**config.mk**
```make
export PLATFORM = ihp-sg13g2
export DESIGN_NAME = audio_sequencer
export DESIGN_NICKNAME = d
export VERILOG_FILES = /design/src/rtl/audio_pkg.sv /design/src/rtl/lfsr16.sv /design/src/rtl/audio_sequencer.sv
export SDC_FILE = /design/constraint.sdc
export NUM_CORES = 1
export LEC_CHECK = 0
export BUFFER_PORTS_ARGS = -buffer_cell sg13g2_buf_1
export CAP_MARGIN = 20
export CORE_MARGIN = 22
export CORE_UTILIZATION = 25
export DETAILED_ROUTE_END_ITERATION = 10
export PLACE_DENSITY_LB_ADDON = 0.15
export SLEW_MARGIN = 40
export SYNTH_ARGS = -nofsm -noshare
export SYNTH_HDL_FRONTEND = slang
export SYNTH_SLANG_ARGS = --single-unit
```
**constraint.sdc**
```tcl
create_clock -name clk -period 3 [get_ports clk]
set_clock_uncertainty 0.05 [all_clocks]
set_input_delay 0.3 -clock clk [delete_from_list [all_inputs] [get_ports clk]]
set_output_delay 0.3 -clock clk [all_outputs]
set_load 0.02 [all_outputs]
```
**src/rtl/audio_pkg.sv**
```systemverilog
// Shared constants for the audio sequencer: melody ROM, noise LFSR seed and
// feedback taps, voice window offsets and the kick row limit.
package audio_pkg;

    // 16-bit Fibonacci LFSR, polynomial x^16 + x^14 + x^13 + x^11 + 1.
    // The register shifts right, so those taps sit at bits 0, 2, 3 and 5.
    localparam logic [15:0] LFSR_SEED = 16'hACE1;
    localparam logic [15:0] LFSR_TAPS = 16'h002D;

    // Left edge of the snare and lead windows, and first row without kick.
    localparam logic [9:0] SNARE_OFFSET   = 10'd32;
    localparam logic [9:0] LEAD_OFFSET    = 10'd64;
    localparam logic [9:0] KICK_ROW_LIMIT = 10'd255;

    // Melody: note-counter reload threshold per step, in scanlines.
    function automatic logic [8:0] note_rom(input logic [2:0] idx);
        logic [8:0] f;
        case (idx)
            3'd0:    f = 9'd151;
            3'd1:    f = 9'd26;
            3'd2:    f = 9'd40;
            3'd3:    f = 9'd60;
            3'd4:    f = 9'd90;
            3'd5:    f = 9'd143;
            3'd6:    f = 9'd23;
            default: f = 9'd35;
        endcase
        return f;
    endfunction

endpackage

```
**src/rtl/lfsr16.sv**
```systemverilog
// 16-bit Fibonacci LFSR noise source.
//   clk   : clock
//   rst_n : synchronous active-low reset, loads SEED
//   step  : advance one position when high
//   q     : current register contents
module lfsr16
    import audio_pkg::*;
#(
    parameter logic [15:0] SEED = LFSR_SEED
) (
    input  logic        clk,
    input  logic        rst_n,
    input  logic        step,
    output logic [15:0] q
);

    logic feedback;

    assign feedback = ^(q & LFSR_TAPS);

    always_ff @(posedge clk) begin
        if (!rst_n) begin
            q <= SEED;
        end else if (step) begin
            q <= {feedback, q[15:1]};
        end
    end

endmodule

```
**src/rtl/audio_sequencer.sv**
```systemverilog
// Beam-position driven 1-bit audio sequencer (kick, snare, lead voices).
//   clk         : pixel clock
//   rst_n       : synchronous active-low reset
//   hpos, vpos  : beam column / row
//   line_start  : one-cycle pulse at start of each scanline
//   frame_start : one-cycle pulse at start of each frame
//   mute        : forces audio low, all counters keep running
//   audio       : registered PWM audio output
//   frame_count : timer[12:1]
//   note_idx    : current melody step, timer[7:5]
module audio_sequencer
    import audio_pkg::*;
#(
    parameter logic [2:0]  VOICE_MASK = 3'b111,
    parameter int unsigned NOISE_DIV  = 3
) (
    input  logic        clk,
    input  logic        rst_n,
    input  logic [9:0]  hpos,
    input  logic [9:0]  vpos,
    input  logic        line_start,
    input  logic        frame_start,
    input  logic        mute,
    output logic        audio,
    output logic [11:0] frame_count,
    output logic [2:0]  note_idx
);

    localparam int unsigned DIV_W = (NOISE_DIV > 1) ? $clog2(NOISE_DIV) : 1;

    logic [12:0]      timer;
    logic [8:0]       note_cnt;
    logic             note;
    logic [DIV_W-1:0] div;
    logic             div_last;
    logic [15:0]      lfsr_q;
    logic [8:0]       note_freq;
    logic [4:0]       env_a;
    logic [4:0]       env_b;
    logic             kick;
    logic             snare;
    logic             lead;

    assign frame_count = timer[12:1];
    assign note_idx    = timer[7:5];

    // Registered timer feeds the ROM, so a coinciding frame_start does not
    // affect the threshold used on that same line_start.
    assign note_freq = note_rom(timer[7:5]);
    assign env_a     = 5'd31 - timer[4:0];
    assign env_b     = 5'd31 - {timer[3:0], 1'b0};
    assign div_last  = (div == DIV_W'(NOISE_DIV - 1));

    always_ff @(posedge clk) begin
        if (!rst_n) begin
            timer    <= '0;
            note_cnt <= '0;
            note     <= 1'b0;
            div      <= '0;
        end else begin
            if (frame_start) begin
                timer <= timer + 13'd1;
            end
            if (line_start) begin
                if (note_cnt > note_freq) begin
                    note_cnt <= '0;
                    note     <= ~note;
                end else begin
                    note_cnt <= note_cnt + 9'd1;
                end
                div <= div_last ? '0 : div + DIV_W'(1);
            end
        end
    end

    lfsr16 #(
        .SEED(LFSR_SEED)
    ) u_lfsr (
        .clk  (clk),
        .rst_n(rst_n),
        .step (line_start & div_last),
        .q    (lfsr_q)
    );

    // Windows are [offset, offset+env); env==0 collapses them to nothing.
    always_comb begin
        kick  = (vpos < KICK_ROW_LIMIT) && (hpos < {5'b0, env_a});
        snare = lfsr_q[0] && (timer[5:4] == 2'b10)
                && (hpos >= SNARE_OFFSET) && (hpos < SNARE_OFFSET + {5'b0, env_b});
        lead  = note
                && (hpos >= LEAD_OFFSET) && (hpos < LEAD_OFFSET + {5'b0, env_b});
    end

    always_ff @(posedge clk) begin
        if (!rst_n) begin
            audio <= 1'b0;
        end else begin
            audio <= ~mute & |({lead, snare, kick} & VOICE_MASK);
        end
    end

endmodule

```
Word-level counts from Yosys, hierarchy flattened. Cells that the tools add are included.

Flip-flop bits (word level): 42. Input port bits: 25. Output and inout bits: 16. Logic and storage cells: 45.

Add/subtract/negate cells: 7. Order comparisons: 7. Eq/ne operators: 8. Mux-type cells: 3. Bitwise logic cells: 4. Reduce and logical (&&, ||, !) cells: 10.

Operators with widths (count): 8-bit one-hot mux with 7 select lines (1); 16-bit XOR reduction (1); 13-bit by 1-bit adder with 13-bit output, second input constant (1); 10-bit by 6-bit greater-or-equal comparator with 1-bit output, second input constant (1); 10-bit by 7-bit greater-or-equal comparator with 1-bit output, second input constant (1); 10-bit by 5-bit less-than comparator with 1-bit output (1); 10-bit by 7-bit less-than comparator with 1-bit output (1); 10-bit by 8-bit less-than comparator with 1-bit output (1); 10-bit by 8-bit less-than comparator with 1-bit output, second input constant (1); 5-bit subtractor, first input constant (2); 9-bit by 1-bit adder with 9-bit output, second input constant (1); 3-bit equality test, second input constant (3); 9-bit greater-than comparator (1); 9-bit two-way mux (1); 7-bit by 5-bit adder with 8-bit output, first input constant (1); 6-bit by 5-bit adder with 7-bit output, first input constant (1); 3-bit by 2-bit equality test with 1-bit output, second input constant (2); 1-bit logical AND (6); 2-bit equality test, second input constant (2); 3-bit by 1-bit equality test with 1-bit output, second input constant (1); 3-bit zero test (1); 3-bit OR reduction (1); 2-bit by 1-bit adder with 2-bit output, second input constant (1); 1-bit bitwise AND (2); 3 further kinds (4).

Longest topological paths before layout. Gate-level depths: netlist (run 1).

Depth after elaboration: 6. Gate-level depth with buffers: 9. Gate-level depth less buffers: 6.

By module. From an unflattened synthesis (run 1), not the netlist that was laid out.

Cells, all modules: 304. Area total of the unflattened synthesis: 4738.9 um^2.

Modules (own cells, without submodules): audio_sequencer (instances 1, cells each 240, area an instance 3352.7 um^2, seq. area each 1224.7 um^2); lfsr16 (instances 1, cells each 64, area an instance 1386.2 um^2, seq. area each 783.8 um^2).

Least setup slack after synthesis (run 1). OpenSTA, ideal clock, no wires.

Kind: reg-to-reg. Start: register timer[7]. End: register note. Library setup time: 122 ps. Arrival: 1181 ps. Required time: 2828 ps. Path slack: 1647 ps. Stages on the path, launching flop included: 9. Buffers on the path: 2. Period minus slack after synthesis: 1353 ps. Path through: dfrbpq_1 -> buf_8 -> nor2b_1 -> mux2_1 -> nand3_1 -> nand4_1 -> o21ai_1 -> buf_2 -> mux2_1.

Cells in the longest elaborated chain, start to end: 4. Elaborated cells between the ends (all ways): 10. Those cells by class: order compare: 1; eq/ne: 6; mux: 1; reduce/logical: 2.

RTL lines: from (decl) (RTL line audio_sequencer.sv:31) `logic [12:0] timer;`; from (signal assigned) (RTL line audio_sequencer.sv:62) `timer <= timer + 13'd1;`; 3-bit equality test, or another cell as far along (RTL line audio_pkg.sv:18) `case (idx)`; 8-bit one-hot mux with 7 select lines (*) (RTL line audio_pkg.sv:18); 9-bit greater-than comparator (*) (RTL line audio_sequencer.sv:65) `if (note_cnt > note_freq) begin`; 2-bit AND reduction (no line) (*); to (signal assigned) (RTL line audio_sequencer.sv:67) `note <= ~note;`; to (decl) (RTL line audio_sequencer.sv:33) `logic note;`.

Every way passes the cells marked *; elsewhere a longest branch is shown, timed or not. A chain may end at the register's enable or synchronous reset.

Final worst setup path (run 1).
Start: register timer[5]. End: register note.

Same word-level chain as after synthesis.

==> flow_summary.json, run 1 <==
{
  "status": "finished clean",
  "post_drt_via_cell_ratio": 5.233,
  "cts_root_buffer": "buf_4",
  "synth_top_area_frac": 0.4558,
  "die_h_um": 176.8,
  "synth.area.mux_share": 0.008234,
  "cts_tree": "built",
  "cp_num_buf_inv": 2,
  "cts_made_buffers": 9,
  "r2r_cells": 8,
  "powerDensity_nw_per_um2": 207.9,
  "setup_violations": 0,
  "synth-seq-cells": 41,
  "fillers": 1201,
  "min-delay-start": "mute",
  "rr_endpoint": "note",
  "cap_violations": 0,
  "hold_depth": 4,
  "ant_nets": 0,
  "antenna_found_initial": 0,
  "dr.max_layer_used": "Metal4",
  "wl_per_cell_um": 20.67,
  "clk_pin_slew_ns": 0.05,
  "path_cells": "buf_1 > buf_1 > xnor2_1 > a22oi_1 > nand3_1 > nand4_1 > o21ai_1 > mux2_1",
  "crit_type": "flip-flop to flip-flop",
  "synth-seq-area-share": 0.4558,
  "synth_comb_area_leader": "simple AND/OR/NAND/NOR gates",
  "std_cell_rows": 34,
  "syn_to_final_growth_pct": 13.67,
  "hold_path_class": "primary input to flip-flop",
  "synth_area_leader_cell": "dfrbpq_1",
  "min_to": "audio",
  "synth.avg_cell_area_sq_um": 15.09,
  "fin_crit_ns": 1.839,
  "cp-end-kind": "flip-flop",
  "initial_core_util": 0.2588,
  "post-route-drc-count": 0,
  "irDropWorstVdd_mv": 1.660,
  "grt_max_degree": 9,
  "critPathLaunchType": "flip-flop",
  "wirelength_um": 7793,
  "n_antenna_cell": 0,
  "nWellTaps": 0,
  "synth_cells": 292,
  "cp.required_ns": 3.06,
  "setup-tns-final_ns": 0,
  "postCtsHoldBufs": 0,
  "metal4_length_um": 49,
  "synth_cell_types": 32,
  "grt_use_total": 0.03599,
  "final-hold-violation-count": 0,
  "clkSinkCount": 41,
  "dieArea_sq_um": 31250,
  "drv_fanout": 0,
  "synth_compound_area_frac": 0.09632,
  "path_common_cell": "buf_1",
  "die_x_um": 176.8,
  "cts_max_path_buffers": 2,
  "slew-limit-headroom": 0.8410,
  "yosysWarnings": 1,
  "coreArea_sq_um": 17030,
  "post-route-period-util": 0.6130,
  "crit_path_top_delay_cell": "o21ai_1",
  "num_io_pins": 41,
  "cp_top_family": "compound AO/OA/AOI/OAI gates",
  "fmax_ghz": 0.5438,
  "drt_iter0_drc": 59,
  "synth_ff_type": "dfrbpq_1",
  "cts_setup_buffers": 0,
  "grt_pass1_vias": 2083,
  "slew_viol_final": 0,
  "worstReg2RegStart": "timer[5]",
  "numPortBuffers": 40,
  "htree_levels": 3,
  "yosys.area_share.simple": 0.2795,
  "dr.pass1.iters": 4,
  "crit_arrival_ns": 1.90,
  "globalplace.congestion": 0.4665,
  "grt_pass1_wl_um": 12660,
  "via_count": 1973,
  "fin_util": 0.2942,
  "rsz0062_at_grt": "no",
  "drive_gt1_frac": 0.03183,
  "synthTopCellsByArea": "dfrbpq_1 (46%), nand2_1 (6.9%), xnor2_1 (5.3%), nor2_1 (4.6%), nand3_1 (4.3%)",
  "nNetsFinal": 397,
  "cellLeakagePower_uw": 0.7534,
  "clkLatencyLatePin_ns": 0.23,
  "metal2Wirelength_um": 4444,
  "cp_max_fo": 8,
  "grt_overflow_total": 0,
  "post_cts_resized": 0,
  "rrSetupSlack_ns": 1.16,
  "synth_xor_xnor_area_share": 0.07905,
  "tightest_slew_ns": 0.3987,
  "cp_slowest_stage_delay_ns": 0.38,
  "hpwl_um": 6111,
  "syn-cell-area_sq_um": 4407,
  "critical_path_depth": 8,
  "wl_metal3_um": 3298
}
synthesized netlist by cell type, types with 3 or more instances:
| library cell | instances |
|---|---|
| nor2_1 | 28 |
| and3_1 | 9 |
| xor2_1 | 8 |
| o21ai_1 | 16 |
| nand3b_1 | 4 |
| a21oi_1 | 15 |
| dfrbpq_1 | 41 |
| nand4_1 | 6 |
| xnor2_1 | 16 |
| and2_1 | 4 |
| nand2b_1 | 3 |
| nor3_1 | 4 |
| buf_1 | 22 |
| nand3_1 | 21 |
| buf_8 | 3 |
| or2_1 | 9 |
| nor2b_1 | 5 |
| inv_1 | 12 |
| a21o_1 | 5 |
| nand2_1 | 42 |
| a221oi_1 | 4 |
stage by stage:
step	std cells	power (uW)	area [sq um]	hold WS (ns)	worst slack, ns
final	377	1041	5010	0.2047	1.161
after global routing	377	1085	5010	0.1891	0.9780
after detailed placement	361	798.5	4841	0.2388	1.159
after CTS	377	1056	5010	0.1948	1.124
after global placement	361	799.0	4841	0.2380	1.213
after floorplan	332	780.6	4697	0.2222	1.647
area by class of cell:
type	count	area, sq um	area share
clock inverters	7	38.10	0.007606
tie cells	41	297.6	0.05940
flip-flops and latches	41	2009	0.4009
inverters	13	72.58	0.01449
repair buffers	58	420.9	0.08403
multi-input cells	208	2041	0.4075
clock buffers	9	130.6	0.02608
cell usage in the layout (no fill, tap or decap):
master    netlist  routed
nor2b_1         5       5
nor3_1          4       4
a21oi_1        15      15
a21o_1          5       5
nand3_1        21      21
or4_1           1       1
o21ai_1        16      16
or3_1           1       1
nand2_1        42      42
tiehi           1      41
inv_2           1       1
a22oi_1         2       2
buf_4           2       9
nand2b_1        3       3
mux2_1          2       2
or2_1           9       9
xnor2_1        16      16
nor2_1         28      28
nor4_1          1       1
dfrbpq_1       41      41
buf_1          22      58
nand4_1         6       6
and3_1          9       9
nor4_2          1       1
inv_1          12      19
and4_2          1       1
and2_1          4       4
xor2_1          8       8
a221oi_1        4       4
nand3b_1        4       4
cells by family (layout without fill, tap and decap cells):
logic type,after synthesis,in the layout
XOR/XNOR,24,24
multiplexers,2,2
other,1,41
buffers and inverters,42,87
flip-flops,41,41
AND/OR/NAND/NOR,140,140
AO/OA/AOI/OAI,42,42
worst max path at each step:
stage / startpoint / to / slack, ns
global route: timer[5] / note / 0.98
finish: timer[5] / note / 1.16
CTS: timer[5] / note / 1.12
global placement: timer[5] / note / 1.21
floorplan: timer[7] / note / 1.65
detailed placement: timer[5] / note / 1.16
registers in the layout, summed over array words and instances, names as in the netlist:
| signal | cells |
|---|---|
| audio | 1 |
| u_lfsr.q | 16 |
| note_cnt | 8 |
| note | 1 |
| div | 2 |
| timer | 13 |
worst min-delay path: cells and delay by family:
family / cells / cell delay (ns)
simple gates: 2 / 0.08
buf+inv: 1 / 0.05
compound gates: 1 / 0.03
per-layer routing:
| layer | track usage | vias up |
|---|---|---|
| Metal5 | 0 | - |
| Metal4 | 0 | 0 |
| Metal3 | 0.05626 | 10 |
| Metal2 | 0.09181 | 842 |
| Metal1 | - | 1121 |
report_power, final:
| group | switching, uW | internal (uW) |
|---|---|---|
| combinational | 28.3 | 18.7 |
| clock | 135 | 117 |
| sequential | 5.89 | 736 |
| total | 169 | 872 |
No activity file was read; power rests on OpenSTA's default activity.
==> run 2: changes to the inputs <==
clock period = 1.56 ns   (was 3 ns; I/O delays follow)
==> run 2 against run 1 <==
Hold slack got worse by 0.14 ns. Utilization is 0.58 points higher. Fmax rose by 28%. Power up 92%. Sequential share of layout area down 0.73 points. Flip-flop and latch count stayed put. Largest power group unchanged. Sequential power rose by 93%. Critical path depth unchanged. Clock power increased by 90%. Wire length increased by 4.5%. First-iteration DRC count unchanged.
==> flow_summary.json, run 2 (synthesized netlist as in run 1, its figures left out) <==
{
  "worstReg2RegStart": "timer[6]",
  "grt_max_degree": 9,
  "crit_type": "flip-flop to flip-flop",
  "path_common_cell": "buf_1",
  "globalplace.congestion": 0.4644,
  "grt_pass1_vias": 2174,
  "regMostFlops": "u_lfsr.q",
  "clkSinkCount": 41,
  "drive_gt1_frac": 0.04627,
  "n_antenna_cell": 0,
  "cp_slowest_stage_delay_ns": 0.24,
  "dp_cells": 368,
  "rr_endpoint": "note",
  "metal4_length_um": 78,
  "critPathLaunchType": "flip-flop",
  "nWellTaps": 0,
  "die_x_um": 176.8,
  "post_drt_via_cell_ratio": 5.198,
  "cts_tree": "built",
  "syn_to_final_growth_pct": 15.89,
  "cts_root_buffer": "buf_4",
  "drv_fanout": 0,
  "cp-end-kind": "flip-flop",
  "final_cell_mix": "buf_1 (65), nand2_1 (42), tiehi (41)",
  "wirelength_um": 8140,
  "cts_max_path_buffers": 2,
  "dieArea_sq_um": 31250,
  "clkLatencyLatePin_ns": 0.22,
  "die_h_um": 176.8,
  "via_count": 2022,
  "irDropWorstVdd_mv": 3.373,
  "fin_crit_ns": 1.435,
  "tightest_slew_ns": 0.2553,
  "crit_path_top_delay_cell": "dfrbpq_1",
  "num_io_pins": 41,
  "slew-limit-headroom": 0.8982,
  "post-route-drc-count": 0,
  "final-hold-violation-count": 0,
  "r2r_cells": 8,
  "fmax_ghz": 0.6967,
  "cp_max_fo": 8,
  "coreArea_sq_um": 17030,
  "metal2Wirelength_um": 4556,
  "powerDensity_nw_per_um2": 391.4,
  "std_cell_rows": 34,
  "ant_nets": 0,
  "grt_pass1_wl_um": 13360,
  "crit_arrival_ns": 1.50,
  "grt_overflow_total": 0,
  "htree_levels": 3,
  "hold_path_class": "primary input to flip-flop",
  "min-delay-start": "mute",
  "hpwl_um": 6411,
  "hold_depth": 4,
  "initial_core_util": 0.2588,
  "setup_violations": 0,
  "cap_violations": 0,
  "nNetsFinal": 409,
  "grt_use_total": 0.03792,
  "placed_area_sq_um": 4897,
  "status": "finished clean",
  "clk_pin_slew_ns": 0.05,
  "postCtsHoldBufs": 0,
  "slew_viol_final": 0,
  "dp_slack_ns": 0.07635,
  "wl_metal3_um": 3505,
  "path_cells": "buf_1 > buf_1 > a21o_1 > nand3b_1 > a221oi_1 > o21ai_1 > buf_2 > mux2_1",
  "drt_iter0_drc": 59,
  "cp.required_ns": 1.62,
  "min_to": "audio",
  "post-route-period-util": 0.9201,
  "dr.pass1.iters": 4,
  "numPortBuffers": 40,
  "stdcell_area_sq_um": 5108,
  "cts_made_buffers": 9,
  "wl_per_cell_um": 20.93,
  "cellLeakagePower_uw": 0.7529,
  "fin_ws_ns": 0.1247,
  "largest_reg_flops": 16,
  "antenna_found_initial": 0,
  "final_common_cell": "buf_1",
  "top_regs": "u_lfsr.q x16, timer x13, note_cnt x8",
  "finalNonFillerCells": 389,
  "rrSetupSlack_ns": 0.12
}
==> run 2: changes by cell type in the layout (fill, tap and decap cells not counted), sizes merged <==
| cell | before | now |
|---|---|---|
| buf | 67 | 79 |
==> run 2: metrics by stage <==
stage | util | hold WS, ns | setup TNS, ns | power, uW
2_1_floorplan | - | 0.2198 | 0 | 1501
3_3_place_gp | 0.2876 | 0.2337 | 0 | 1536
3_5_place_dp | 0.2876 | 0.2384 | 0 | 1537
4_1_cts | 0.2975 | 0.04894 | 0 | 2022
5_1_grt | 0.3000 | 0.04838 | -0.01140 | 2086
6_report | 0.3000 | 0.06098 | 0 | 1999
==> run 2: how the worst max path moves through the flow <==
| stage | startpoint | endpoint | slack (ns) |
|---|---|---|---|
| after detailed placement | timer[7] | note | 0.08 |
| final | timer[6] | note | 0.12 |
| after floorplan | timer[7] | note | 0.21 |
| after global placement | timer[6] | note | 0.09 |
| after CTS | timer[7] | note | 0.07 |
| after global routing | timer[6] | note | -0.01 |
==> run 2: layout make-up <==
class,count,area (sq um)
Fill cell,1181,11920
Timing Repair Buffer,70,517.1
Sequential cell,41,2010
Tie cell,41,297.6
Clock buffer,9,130.6
Clock inverter,7,38.10
Inverter,13,72.58
Multi-Input combinational cell,208,2041
==> run 2: routing by layer <==
metal / GRT usage / vias to the layer above / part of all wire
Metal1: - / 1145 / -
Metal2: 0.09559 / 860 / 0.56
Metal3: 0.06017 / 17 / 0.43
Metal4: 0 / 0 / 0.0096
Metal5: 0 / - / 0
==> run 2: repair_timing <==
action / CTS / global route
hold endpoints to repair: 0 / 0
resized for setup: 0 / 2
endpoints found under the setup margin: 0 / 10
setup buffers: 0 / 5
==> run 2: power breakdown <==
| group | internal, uW | total (uW) | switching, uW |
|---|---|---|---|
| Combinational | 36.6 | 92.8 | 56.2 |
| Sequential | 1420 | 1430 | 11.2 |
| Clock | 226 | 480 | 254 |
| Total | 1680 | 2000 | 321 |
==> run 2: critical path, delay by kind of cell, from the launching register on <==
family | cells | cell delay (ns)
buffers and inverters | 3 | 0.41
AOI/OAI and AO/OA | 3 | 0.40
DFF | 1 | 0.24
muxes | 1 | 0.14
and+or+nand+nor | 1 | 0.08
==> run 3: changes to the inputs <==
SETUP_SLACK_MARGIN = 0.5   (was unset)
==> run 3 against run 2 <==
Critical path depth stayed put. Power is 0.40% higher. Largest cell class unchanged. Die area stayed put. Global-route usage is 0.089 points higher.
==> flow_summary.json, run 3 (synthesized netlist as in run 1, its figures left out) <==
{
  "stdcell_area_sq_um": 5354,
  "grt_overflow_total": 0,
  "htree_levels": 3,
  "cp_max_fo": 8,
  "top_regs": "u_lfsr.q x16, timer x13, note_cnt x8",
  "p_sw_frac": 0.1609,
  "antenna_found_initial": 0,
  "final_cell_mix": "buf_1 (80), tiehi (41), nand2_1 (38)",
  "slew_viol_final": 0,
  "dr.pass1.iters": 4,
  "final-hold-violation-count": 0,
  "clkLatencyLatePin_ns": 0.23,
  "dieArea_sq_um": 31250,
  "num_io_pins": 41,
  "regMostFlops": "u_lfsr.q",
  "numPortBuffers": 40,
  "ant_nets": 0,
  "power_frac_clock": 0.239,
  "nWellTaps": 0,
  "crit_type": "flip-flop to flip-flop",
  "fin_crit_ns": 1.419,
  "wirelength_um": 8620,
  "cap_violations": 0,
  "post_drt_via_cell_ratio": 5.368,
  "p_comb_frac": 0.051,
  "clk_pin_slew_ns": 0.05,
  "wl_per_cell_um": 21.02,
  "slew-limit-headroom": 0.9074,
  "p_seq_frac": 0.711,
  "status": "finished clean",
  "powerDensity_nw_per_um2": 374.9,
  "drv_fanout": 0,
  "die_h_um": 176.8,
  "placed_area_sq_um": 4924,
  "postCtsHoldBufs": 0,
  "clkSinkCount": 41,
  "irDropWorstVdd_mv": 5.076,
  "grt_pass1_wl_um": 13800,
  "p_int_uw": 1683,
  "critPathLaunchType": "flip-flop",
  "cts_made_buffers": 9,
  "grt_use_total": 0.03881,
  "fmax_ghz": 0.7050,
  "grt_pass1_vias": 2217,
  "setup_violations": 0,
  "n_antenna_cell": 0,
  "nNetsFinal": 430,
  "cellLeakagePower_uw": 0.7376,
  "cts_max_path_buffers": 2,
  "cts_tree": "built",
  "post-route-period-util": 0.9093,
  "hold_path_class": "primary input to flip-flop",
  "crit_arrival_ns": 1.48,
  "largest_reg_flops": 16,
  "hpwl_um": 6371,
  "grt_max_degree": 9,
  "post-route-drc-count": 0,
  "coreArea_sq_um": 17030,
  "cts_root_buffer": "buf_4",
  "final_common_cell": "buf_1",
  "cp-end-kind": "flip-flop",
  "via_count": 2201,
  "fillers": 1186,
  "initial_core_util": 0.2588,
  "std_cell_rows": 34,
  "tightest_slew_ns": 0.2321,
  "die_x_um": 176.8,
  "globalplace.congestion": 0.4663,
  "drt_iter0_drc": 101,
  "setup-tns-final_ns": 0,
  "drive_gt1_frac": 0.09024,
  "rsz0062_at_grt": "yes",
  "cp.required_ns": 1.62,
  "syn_to_final_growth_pct": 21.49,
  "power_switching_uw": 323.0
}
## run 3: changes by cell type in the layout (fill, tap and decap cells not counted), sizes merged
cell / delta
buf: +21
## run 3: routing by layer
layer / track usage / routed length (um) / vias to the layer above
Metal1: - / - / 1183
Metal2: 0.1020 / 4977 / 985
Metal3: 0.05838 / 3528 / 33
Metal4: 0 / 115 / 0
Metal5: 0 / 0 / -
## run 3: cell type report
class | instances | area [sq um] | share of cell area
multi-input combinational | 208 | 2072 | 0.3870
sequential | 41 | 2018 | 0.3768
timing repair buffer | 91 | 725.8 | 0.1355
tie | 41 | 297.6 | 0.05557
clock buffer | 9 | 130.6 | 0.02440
inverter | 13 | 72.58 | 0.01355
clock inverter | 7 | 38.10 | 0.007116
## run 3: per-stage QoR
step                      total power [uW]  std cells    util  setup WS [ns]  hold WS [ns]
final                                 2007        410  0.3145         0.1415       0.06364
after detailed placement              1540        368  0.2892         0.1146        0.2415
after floorplan                       1503        332       -         0.3102        0.2198
after global placement                1540        368  0.2892         0.1140        0.2346
after global routing                  2097        410  0.3145        0.08029       0.06641
after CTS                             2034        397  0.3054         0.1634       0.05641
## run 3: worst max-delay path, cell delays in order (launching register included)
cell and delay [ns]:
dfrbpq_1 0.25, buf_1 0.14, nor2b_2 0.14, or2_1 0.08, nand3_1 0.14, a221oi_1 0.17
o21ai_1 0.10, buf_4 0.11, mux2_1 0.13
## run 3: what timing repair did
item / in CTS / in global routing
pin swaps: 5 / 10
setup buffers: 13 / 13
gates resized for setup: 5 / 13
setup endpoints to repair: 18 / 35
cloned: 0 / 0
## run 3: power by group through the flow
stage | logic, uW | registers (uW) | clock network [uW]
2_1_floorplan | 59.7 | 1440 | 0
3_3_place_gp | 92.8 | 1450 | 0
3_5_place_dp | 93.4 | 1450 | 0
4_1_cts | 99.1 | 1430 | 510
5_1_grt | 118 | 1430 | 553
6_report | 102 | 1430 | 479
## run 3: final timing paths
kind / slack (ns) / endpoint / startpoint / cells past startpoint
worst max-delay path: 0.14 / note / timer[6] / 8
worst min-delay path: 0.06 / audio / mute / 4
worst max register to register: 0.14 / note / timer[6] / 8
worst min register to register: 0.25 / u_lfsr.q[9] / u_lfsr.q[10] / 2
